<file path="src/rtl/bit_serial_alu_ctrl_if.sv">
// Purpose : request/result bus between the control unit and the bit-serial ALU sequencer.
// Latency : wires only, no state.
// Backpressure: none here; the requester watches busy/done to know when a new start is taken.
// Signals : start/op/a/b flow requester -> sequencer; busy/done/result/cout/ovf/zero flow back.
interface bit_serial_alu_ctrl_if #(
    parameter int WIDTH = 8
) ();
    logic             start;
    logic [2:0]       op;
    logic [WIDTH-1:0] a;
    logic [WIDTH-1:0] b;
    logic             busy;
    logic             done;
    logic [WIDTH-1:0] result;
    logic             cout;
    logic             ovf;
    logic             zero;

    // Control unit side
    modport master (
        output start, op, a, b,
        input  busy, done, result, cout, ovf, zero
    );

    // Sequencer side
    modport slave (
        input  start, op, a, b,
        output busy, done, result, cout, ovf, zero
    );
endinterface

</file>
<file path="src/rtl/bit_serial_alu_ctrl.sv">
// Purpose : runs WIDTH-bit ALU ops LSB-first through an external 1-bit slice, one bit per clock.
// Latency : start taken at edge 0, WIDTH RUN cycles, done pulses in cycle WIDTH+1.
// Backpressure: start is only taken in IDLE or DONE; start while busy is dropped, not queued.
// Ports   : clk, rst (sync, active high); bus = request/result interface (slave side);
//           slice_a/b/cin/l/s drive the slice, slice_f/slice_cout come back in the same cycle.
module bit_serial_alu_ctrl #(
    parameter int WIDTH = 8
) (
    input  logic                        clk,
    input  logic                        rst,
    bit_serial_alu_ctrl_if.slave        bus,
    output logic                        slice_a,
    output logic                        slice_b,
    output logic                        slice_cin,
    output logic                        slice_l,
    output logic [2:0]                  slice_s,
    input  logic                        slice_f,
    input  logic                        slice_cout
);
    localparam int CW = $clog2(WIDTH);
    localparam logic [CW-1:0] LAST_BIT = CW'(WIDTH - 1);

    typedef enum logic [1:0] {
        S_IDLE,
        S_RUN,
        S_DONE
    } state_t;

    state_t           state_q, state_d;
    logic             busy, done, accept, last;

    logic [WIDTH-1:0] a_sh, b_sh;
    logic [WIDTH-2:0] res_sh;   // the LSB of the assembly falls off on the last shift
    logic [WIDTH-1:0] res_next;
    logic [2:0]       op_q;
    logic [CW-1:0]    cnt_q;
    logic             carry_q;
    logic             c_msb_in;
    logic             arith;

    logic [WIDTH-1:0] result_q;
    logic             cout_q, ovf_q, zero_q;

    // ---------------- FSM ----------------
    always_ff @(posedge clk) begin
        if (rst) begin
            state_q <= S_IDLE;
        end else begin
            state_q <= state_d;
        end
    end

    always_comb begin
        state_d = state_q;
        busy    = 1'b0;
        done    = 1'b0;
        accept  = 1'b0;
        case (state_q)
            S_IDLE: begin
                if (bus.start) begin
                    accept  = 1'b1;
                    state_d = S_RUN;
                end
            end
            S_RUN: begin
                busy = 1'b1;
                if (last) begin
                    state_d = S_DONE;
                end
            end
            S_DONE: begin
                done = 1'b1;
                // A start here goes straight back to RUN with no idle gap
                if (bus.start) begin
                    accept  = 1'b1;
                    state_d = S_RUN;
                end else begin
                    state_d = S_IDLE;
                end
            end
            default: state_d = S_IDLE;
        endcase
    end

    assign last = (state_q == S_RUN) && (cnt_q == LAST_BIT);

    // ---------------- slice drive ----------------
    // Carry doubles as the decrement borrow input so both slice inputs see carry_q.
    assign slice_a   = busy & a_sh[0];
    assign slice_b   = busy & b_sh[0];
    assign slice_cin = busy & carry_q;
    assign slice_l   = busy & carry_q;
    assign slice_s   = busy ? op_q : 3'b000;

    assign arith    = ~op_q[2];
    // On the final bit carry_q is the carry into the MSB, which with the MSB carry-out gives overflow
    assign c_msb_in = carry_q;
    assign res_next = {slice_f, res_sh};

    // ---------------- datapath ----------------
    always_ff @(posedge clk) begin
        if (rst) begin
            a_sh     <= '0;
            b_sh     <= '0;
            res_sh   <= '0;
            op_q     <= 3'b000;
            cnt_q    <= '0;
            carry_q  <= 1'b0;
            result_q <= '0;
            cout_q   <= 1'b0;
            ovf_q    <= 1'b0;
            zero_q   <= 1'b0;
        end else if (accept) begin
            a_sh    <= bus.a;
            b_sh    <= bus.b;
            op_q    <= bus.op;
            cnt_q   <= '0;
            // inc and sub need a +1 injected at the LSB
            carry_q <= (bus.op == 3'b000) || (bus.op == 3'b010);
        end else if (busy) begin
            a_sh    <= a_sh >> 1;
            b_sh    <= b_sh >> 1;
            res_sh  <= res_next[WIDTH-1:1];
            carry_q <= arith & slice_cout;
            if (last) begin
                result_q <= res_next;
                cout_q   <= arith & slice_cout;
                ovf_q    <= arith & (c_msb_in ^ slice_cout);
                zero_q   <= (res_next == '0);
            end else begin
                cnt_q <= cnt_q + CW'(1);
            end
        end
    end

    assign bus.busy   = busy;
    assign bus.done   = done;
    assign bus.result = result_q;
    assign bus.cout   = cout_q;
    assign bus.ovf    = ovf_q;
    assign bus.zero   = zero_q;
endmodule

</file>
<file path="src/flat_wrapper.sv">
// flat-port wrapper written by rule: the top's interface ports become plain ports
module bit_serial_alu_ctrl_flat 
#(
    parameter int WIDTH = 8
)
  (clk, rst, slice_a, slice_b, slice_cin, slice_l, slice_s, slice_f, slice_cout, bus_start, bus_op, bus_a, bus_b, bus_busy, bus_done, bus_result, bus_cout, bus_ovf, bus_zero);
  bit_serial_alu_ctrl_if #(.WIDTH(WIDTH)) bus_i ();
  input  logic clk;
  input  logic rst;
  output logic slice_a;
  output logic slice_b;
  output logic slice_cin;
  output logic slice_l;
  output logic [2:0] slice_s;
  input  logic slice_f;
  input  logic slice_cout;
  input wire logic [$bits(bus_i.start)-1:0] bus_start;
  input wire logic [$bits(bus_i.op)-1:0] bus_op;
  input wire logic [$bits(bus_i.a)-1:0] bus_a;
  input wire logic [$bits(bus_i.b)-1:0] bus_b;
  output wire logic [$bits(bus_i.busy)-1:0] bus_busy;
  output wire logic [$bits(bus_i.done)-1:0] bus_done;
  output wire logic [$bits(bus_i.result)-1:0] bus_result;
  output wire logic [$bits(bus_i.cout)-1:0] bus_cout;
  output wire logic [$bits(bus_i.ovf)-1:0] bus_ovf;
  output wire logic [$bits(bus_i.zero)-1:0] bus_zero;
  assign bus_i.start = bus_start;
  assign bus_i.op = bus_op;
  assign bus_i.a = bus_a;
  assign bus_i.b = bus_b;
  assign bus_busy = bus_i.busy;
  assign bus_done = bus_i.done;
  assign bus_result = bus_i.result;
  assign bus_cout = bus_i.cout;
  assign bus_ovf = bus_i.ovf;
  assign bus_zero = bus_i.zero;
  bit_serial_alu_ctrl #(.WIDTH(WIDTH)) u_core (.clk(clk), .rst(rst), .bus(bus_i), .slice_a(slice_a), .slice_b(slice_b), .slice_cin(slice_cin), .slice_l(slice_l), .slice_s(slice_s), .slice_f(slice_f), .slice_cout(slice_cout));
endmodule
</file>
<file path="config.mk">
export PLATFORM = asap7
export DESIGN_NAME = bit_serial_alu_ctrl_flat
export DESIGN_NICKNAME = d
export VERILOG_FILES = /design/src/rtl/bit_serial_alu_ctrl_if.sv /design/src/rtl/bit_serial_alu_ctrl.sv /design/src/flat_wrapper.sv
export SDC_FILE = /design/constraint.sdc
export NUM_CORES = 1
export LEC_CHECK = 0
export BUFFER_PORTS_ARGS = -buffer_cell BUFx2_ASAP7_75t_R
export CAP_MARGIN = 0
export CORE_AREA = 1.5 1.5 9.3 9.5
export CORNER = WC
export CTS_BUF_LIST = BUFx2_ASAP7_75t_R
export CTS_CLUSTER_DIAMETER = 15
export DETAILED_ROUTE_END_ITERATION = 10
export DIE_AREA = 0 0 10.8 11
export GPL_ROUTABILITY_DRIVEN = 0
export GPL_TIMING_DRIVEN = 0
export PLACE_DENSITY_LB_ADDON = 0.12
export SLEW_MARGIN = 15
export SYNTH_ARGS = -nofsm -noshare
export SYNTH_HDL_FRONTEND = slang
export SYNTH_SLANG_ARGS = --single-unit
</file>
<file path="constraint.sdc">
# times in ps, capacitances in fF
create_clock -name clk -period 930 [get_ports clk]
set_clock_uncertainty 10 [all_clocks]
set_input_delay 0 -clock clk [delete_from_list [all_inputs] [get_ports clk]]
set_output_delay 0 -clock clk [all_outputs]
set_load 10 [all_outputs]
</file>
==> reports/metrics.yaml, run 1 <==
portBuffers: 43
synth_seq_cells: 43
start_util_pct: 52.6
via_count: 2549
syn_inst: 247
fmax_mhz: 2220
syn_nets: 271
wl_um: 692
coreArea_um2: 60.9
cts-root-buf: "BUFx2"
cts_buffer_depth: 2
design.die.area_um2: 119
area_growth_pct: 28.9
worst_slew_pin_slew_ps: 98.5
synth_fa_ha_area_share_pct: 0
fillCellCount: 347
cts_tree: "built"
synth_comb_area_leader: "compound AO/OA/AOI/OAI gates"
dp_hpwl_um: 487
grt_pass1_wl_um: 1110
viasPerCell: 6.23
grt-ovfl-total: 0
finalMaxSlewViolations: 0
crit_type: "register to output pin"
vdd_drop_max_v: 0.000658
final_area_um2: 41.3
num_antenna_cells: 0
power.leakage_nw: 513
multi_input_area_um2: 14.6
hold_start: "bus_a[5]"
status: "finished, final reports clean"
fin_ws_ps: 479
hold_violations: 0
netlist_area_um2: 32.0
ys_warn_count: 1
r2r-start: "u_core.state_q[1]"
rsz0062_at_grt: "false"
syn_area_per_cell_um2: 0.130
maxCapViolCount: 0
startpoint: "u_core.state_q[1]"
synth_simple_gate_area_share_pct: 19.5
routedWlPerCell_um: 1.69
drtPass1Iterations: 4
seq_area_frac_synth_pct: 39.2
synth-compound-area-share_pct: 25.7
fin_cells: 409
rows: 29
worstSkewPairLatency_ps: 82
die_width_um: 10.8
relSlewSlack_pct: 69.2
hp-class: "input pin to register"
antenna_left: 0
hold_ws_ps: 8.83
cts_buffers: 5
drt_iter0_drc: 37
cts_max_level: 2
drc: 0
layout-drive-gt1-share_pct: 50.7
cts_sinks: 43
fin_nets: 374
die_h_um: 11
period_needed_ps: 451
cp.arrival_ps: 441
clkTransAtPathRegs_ps: 58
post-route-util_pct: 67.8
first_global_vias: 2448
ios: 44
worstPathRequired_ps: 920
total_power_mw: 0.0909
register_area_um2: 12.5
grt_max_degree: 13
setup.worst_path.end_class: "output pin"
pre_cts_ws_ps: 576
finalCritPeriodShare_pct: 48.5
critPathLaunchType: "register"
placed_cells: 348
p_per_area_nw_per_um2: 2200
setup_viol: 0
ys_types: 27
fin_tns_setup_ps: 0
cp_max_fo: 10
dpl_cell_area_um2: 36.8
synthXorXnorAreaFrac_pct: 0.501
grt_usage_pct: 7.26
cell families (layout without fill, tap and decap cells):
group,Yosys count,after routing
flops,43,43
compound gates,62,62
simple gates,67,67
buf+inv,74,178
xor+xnor,1,1
final timing paths:
path / endpoint / slack [ps] / cells after the start
worst max register to register: u_core.a_sh[4] / 565 / 6
worst min register to register: u_core.bus.result[5] / 74 / 1
worst max-delay path: slice_l / 479 / 5
worst min-delay path: u_core.a_sh[5] / 9 / 5
where the power goes:
| group | internal (mW) | switching (mW) | leakage [nW] |
|---|---|---|---|
| clock network | 0.00616 | 0.0135 | 7.31 |
| registers | 0.0464 | 0.00198 | 115 |
| logic | 0.0122 | 0.0101 | 391 |
| total | 0.0648 | 0.0256 | 513 |
worst max-delay path, stage by stage (launching register included):
cell      delay (ps)
DFFHQNx1         124
NAND2x1           56
BUFx3             60
NOR2x1            31
BUFx2             35
BUFx2             53
layer usage:
layer | up-vias | global-route usage, % | wire (um)
M7 | - | 0 | 0
M6 | 0 | 0 | 0
M5 | 0 | 2.46 | 31
M4 | 34 | 2.40 | 61
M3 | 140 | 15.2 | 347
M2 | 1321 | 15.1 | 252
M1 | 1054 | - | -
cell usage in the layout (no fill, tap or decap):
master and instances:
AOI211x1 19, AND4x1 10, BUFx6f 4, INVx1 33, OR5x2 1, NOR2x1 8
BUFx2 128, AND5x1 3, OR4x1 1, NOR3x1 1, AND4x2 1, OR2x2 1
OA21x2 6, AO32x1 15, AO21x1 8, XNOR2x2 1, OA211x2 9, BUFx3 9
AND3x1 11, DFFHQNx1 43, INVx4 1, AND2x2 12, OR3x1 12, INVx2 3
OA31x2 2, OAI21x1 3, NAND2x1 6
area by class of cell:
cell class                      count  share of cell area [%]
Timing Repair Buffer               96                    17.0
Sequential cell                    43                    30.4
Clock buffer                        7                    1.24
Multi-Input combinational cell    130                    35.5
Buffer                             38                    7.74
Inverter                           36                    3.99
Tap cell                           58                    4.10
Clock inverter                      1                   0.141
timing repair:
action / 4_1_cts / 5_1_grt
endpoints found under the hold margin: 37 / 3
resized for setup: 0 / 0
setup endpoints to repair: 0 / 0
hold buffers: 50 / 3
setup buffers: 0 / 0
Yosys cell counts, drive strengths merged:
| cell type | number | area [um2] |
|---|---|---|
| XNOR2 | 1 | 0.160 |
| NOR3 | 1 | 0.160 |
| OR2 | 1 | 0.0875 |
| OR4 | 1 | 0.102 |
| OR3 | 12 | 1.05 |
| OA31 | 2 | 0.437 |
| OR5 | 1 | 0.131 |
| AND3 | 11 | 0.962 |
| INV | 36 | 1.65 |
| BUF | 38 | 3.19 |
| AO21 | 8 | 0.700 |
| AOI211 | 19 | 3.32 |
| OA21 | 6 | 0.612 |
| AND2 | 12 | 1.05 |
| DFFHQN | 43 | 12.5 |
| AO32 | 15 | 1.75 |
| AND4 | 11 | 1.14 |
| OA211 | 9 | 1.05 |
| NOR2 | 8 | 0.700 |
| NAND2 | 6 | 0.525 |
| OAI21 | 3 | 0.350 |
| AND5 | 3 | 0.350 |
state kept, by name, summed over array words and instances (netlist names):
name	count
u_core.b_sh	8
u_core.bus.cout	1
u_core.bus.zero	1
u_core.cnt_q	3
u_core.a_sh	8
u_core.bus.result	8
u_core.op_q	3
u_core.state_q	2
u_core.c_msb_in	1
u_core.res_sh	7
u_core.bus.ovf	1
Power figures use the tool's default switching activity.
==> run 2: changes to the inputs <==
Clock period 930 ps to 435 ps, I/O delays scaled along.
==> reports/metrics.yaml, run 2 (synthesis results as in run 1) <==
status: "finished, final reports clean"
period_needed_ps: 418
rsz0062_at_grt: "false"
maxCapViolCount: 0
drt_iter0_drc: 44
p_int_mw: 0.140
mostFrequentLayoutCells: "BUFx2 (131), DFFHQNx1 (43), INVx1 (33)"
setup.worst_path.end_class: "output pin"
cts-root-buf: "BUFx2"
rows: 29
grt_usage_pct: 7.27
cts_sinks: 43
cp_common_cell: "BUFx6f"
pwr-share-clk_pct: 21.6
cts_buffer_depth: 2
via_count: 2613
vdd_drop_max_v: 0.00141
fin_tns_setup_ps: 0
holdPathStages: 5
worstPathRequired_ps: 425
layout-drive-gt1-share_pct: 51.5
worstSkewPairLatency_ps: 82
reg2reg_depth: 7
p_sw_mw: 0.0552
grt_max_degree: 13
critPathLaunchType: "register"
hp-class: "input pin to register"
num_antenna_cells: 0
portBuffers: 43
wl_um: 700
ios: 44
cp_max_fo: 9
pre_cts_ws_ps: 81.0
worst_slew_pin_slew_ps: 88.8
layout_commonest_cell: "BUFx2"
fin_ws_ps: 17.2
crit_type: "register to output pin"
routedWlPerCell_um: 1.69
total_power_mw: 0.195
cts_tree: "built"
first_global_vias: 2448
crit_chain: "BUFx6f -> INVx4 -> NAND2x1 -> BUFx6f -> BUFx3 -> NOR2x1 -> BUFx2"
fmax_mhz: 2390
area_growth_pct: 30.6
start_util_pct: 52.6
grt_pass1_wl_um: 1110
drtPass1Iterations: 4
post-route-util_pct: 68.7
die_width_um: 10.8
antenna_left: 0
finalCritPeriodShare_pct: 96.0
fin_nets: 380
p_per_area_nw_per_um2: 4670
die_h_um: 11
max_stage_delay_ps: 90
cts_max_level: 2
seq_power_share_pct: 53.1
drc: 0
design.die.area_um2: 119
cp.arrival_ps: 408
power.leakage_nw: 524
coreArea_um2: 60.9
clkTransAtPathRegs_ps: 59
hold_ws_ps: 8.23
relSlewSlack_pct: 72.3
setup_viol: 0
crit_slowest_cell: "DFFHQNx1"
hold_violations: 0
r2r_slack_ps: 63
sw_frac_of_total_pct: 28.3
cts_buffers: 5
viasPerCell: 6.30
grt-ovfl-total: 0
pwr-share-comb_pct: 25.3
finalMaxSlewViolations: 0
dp_hpwl_um: 487
==> run 2: final cells by class <==
class / count / area (um2)
buffer: 38 / 3.25
clock buffer: 7 / 0.510
clock inverter: 1 / 0.0583
fill: 343 / 19.1
inverter: 36 / 1.65
multi-input combinational: 130 / 14.6
sequential: 43 / 12.5
tap: 58 / 1.69
timing repair buffer: 102 / 7.48
==> run 2: path summary, 6_finish.rpt <==
kind,startpoint,end
setup / recovery,u_core.state_q[0],slice_s[1]
hold / removal,bus_a[5],u_core.a_sh[5]
setup reg to reg,u_core.state_q[1],u_core.a_sh[4]
hold reg to reg,u_core.bus.result[5],u_core.bus.result[5]
==> run 2: power by group through the flow <==
| stage | clock network (mW) | logic (mW) | registers [mW] |
|---|---|---|---|
| 2_1_floorplan | 0 | 0.0330 | 0.107 |
| 3_3_place_gp | 0 | 0.0400 | 0.107 |
| 3_5_place_dp | 0 | 0.0402 | 0.107 |
| 4_1_cts | 0.0424 | 0.0476 | 0.104 |
| 5_1_grt | 0.0451 | 0.0516 | 0.104 |
| 6_report | 0.0422 | 0.0494 | 0.104 |
==> run 2: metal layers <==
layer / global-route usage, % / wire length (um) / vias to the layer above
M6: 0 / 0 / 0
M4: 2.40 / 63 / 32
M3: 15.2 / 354 / 158
M7: 0 / 0 / -
M5: 2.46 / 30 / 0
M1: - / - / 1066
M2: 15.1 / 252 / 1357
==> run 2: worst max-delay path: cells and delay by family, from the launching register on <==
family / cells / cell delay [ps]
DFF: 1 / 90
and+or+nand+nor: 2 / 51
buffers and inverters: 5 / 184
==> run 2: what timing repair did <==
action,CTS,global route
hold endpoints to repair,37,3
hold buffers,50,3
setup endpoints to repair,1,1
setup buffers,1,5
resized for setup,2,2
gates cloned,0,0
==> run 2: metrics by stage <==
stage	std cells	area (um2)
4_1_cts	407	41.2
6_report	415	41.8
3_5_place_dp	348	36.8
2_1_floorplan	247	32.0
3_3_place_gp	348	36.8
5_1_grt	415	41.8
==> run 3: changes to the inputs <==
Settings changed: ABC_AREA set to 1, CORE_AREA 1.5 1.5 9.3 9.5 to 1.5 1.5 9.2 9.4, DIE_AREA 0 0 10.8 11 to 0 0 10.7 10.9.
==> reports/metrics.yaml, run 3 <==
startpoint: "u_core.state_q[0]"
rows: 28
finalCritPeriodShare_pct: 94.2
power.leakage_nw: 494
yosys-top-cells-area: "DFFHQNx1 (40%), NAND2x1 (9.0%), OA21x2 (6.2%), AOI21x1 (6.0%), OAI21x1 (5.6%)"
setup.worst_path.end_class: "output pin"
cp_max_fo: 10
dp_hpwl_um: 433
hold_start: "slice_cout"
status: "finished, final reports clean"
fillCellCount: 323
coreArea_um2: 58.0
synth_most_common_cell: "DFFHQNx1"
via_count: 2409
worstSkewPairLatency_ps: 84
setup_viol: 0
post-route-util_pct: 71.3
hold_ws_ps: 2.28
antenna_left: 0
syn_inst: 241
m4_length_um: 52
grt-ovfl-total: 0
grt_max_degree: 15
ios: 44
synth_seq_cells: 43
dr_wl_m3_um: 316
synth-async-reset-ratio_pct: 0
fmax_mhz: 2440
synth_ff_type: "DFFHQNx1"
cts_sinks: 43
syn_nets: 265
cp.arrival_ps: 400
viasPerCell: 5.83
wl_um: 626
wl_m2_um: 232
rsz0062_at_grt: "false"
worst_slew_pin_slew_ps: 102
hp-class: "input pin to register"
design.die.area_um2: 117
area_growth_pct: 32.6
drt_iter0_drc: 37
layout_commonest_cell: "BUFx2"
seq_area_frac_synth_pct: 40.2
pre_cts_ws_ps: 45.5
die_width_um: 10.7
cts_max_level: 2
hold_violations: 0
final_area_um2: 41.3
p_per_area_nw_per_um2: 4750
total_power_mw: 0.196
cts_buffer_depth: 2
crit_type: "register to output pin"
period_needed_ps: 410
synth_top_area_share_pct: 40.2
yosys.area.top_type: "DFFHQNx1"
clkTransAtPathRegs_ps: 61
netlist_area_um2: 31.2
worstPathRequired_ps: 425
fin_tns_setup_ps: 0
relSlewSlack_pct: 68.1
fin_ws_ps: 25.1
critPathLaunchType: "register"
first_global_vias: 2287
fin_cells: 413
drc: 0
layout-drive-gt1-share_pct: 48.2
syn_area_per_cell_um2: 0.129
num_antenna_cells: 0
finalMaxSlewViolations: 0
ys_warn_count: 1
cts-root-buf: "BUFx2"
die_h_um: 10.9
routedWlPerCell_um: 1.52
grt_usage_pct: 6.84
synthTopCellsByCount: "DFFHQNx1 (43), NAND2x1 (32), INVx1 (31), OA21x2 (19), NOR2x1 (18)"
vdd_drop_max_v: 0.00145
start_util_pct: 53.8
drtPass1Iterations: 2
maxCapViolCount: 0
fin_nets: 380
mostFrequentLayoutCells: "BUFx2 (116), DFFHQNx1 (43), NAND2x1 (32)"
portBuffers: 42
cts_tree: "built"
grt_pass1_wl_um: 1040
ys_types: 25
r2r-start: "u_core.state_q[0]"
dpl_cell_area_um2: 35.9
cts_buffers: 5
placed_cells: 339
-- run 3: cell types whose count changed after synthesis, sizes merged, moves of 8 or more --
cell    change
AOI21      +16
OA21       +13
NAND2      +28
AND3        -9
AO32       -15
OR3         -8
OAI21      +12
AND4       -11
NOR2       +13
BUF        -23
AOI211     -17
-- run 3: logic make-up after synthesis --
logic type | share of synthesized area (%)
AO/OA/AOI/OAI | 27.5
XOR/XNOR | 0.514
AND/OR/NAND/NOR | 22.6
buffers and inverters | 9.07
flip-flops | 40.2
-- run 3: per-layer routing --
metal  vias up  share of wire, %  GRT usage, %
M7           -                 0             0
M6           0                 0             0
M1        1002                 -             -
M5           0               4.0          2.34
M3         121                50          13.8
M4          27               8.3          2.78
M2        1259                37          14.2
-- run 3: repair_timing --
| item | in CTS | in global routing |
|---|---|---|
| hold buffers | 61 | 2 |
| pin swaps | 0 | 1 |
| setup buffers | 1 | 3 |
| setup endpoints to repair | 7 | 2 |
| endpoints found under the hold margin | 36 | 2 |
| cloned | 0 | 0 |
| resized for setup | 0 | 1 |
-- run 3: cell type report --
class,count,area [um2],area share (%)
Inverter,33,1.47,3.56
Clock inverter,3,0.190,0.459
Buffer,14,1.28,3.11
Sequential cell,43,12.5,30.3
Clock buffer,5,0.365,0.882
Timing Repair Buffer,109,8.03,19.4
Tap cell,56,1.63,3.95
Multi-Input combinational cell,150,15.8,38.2
-- run 3: power by group --
group / leakage [nW] / internal, mW / switching, mW
Sequential: 115 / 0.0992 / 0.00345
Combinational: 371 / 0.0252 / 0.0263
Clock: 7.19 / 0.0111 / 0.0307
-- run 3: critical path, stage by stage (launching register included) --
cell and delay (ps):
DFFHQNx1 100, BUFx2 50, NOR2x2 44, BUFx3 62
BUFx3 58
-- run 3: path summary, 6_finish.rpt --
| path | end | slack, ps | depth (start not counted) |
|---|---|---|---|
| max | bus_busy | 25 | 4 |
| min reg2reg | u_core.a_sh[0] | 74 | 1 |
| max reg2reg | u_core.b_sh[0] | 48 | 7 |
| min | u_core.bus.ovf | 2 | 6 |
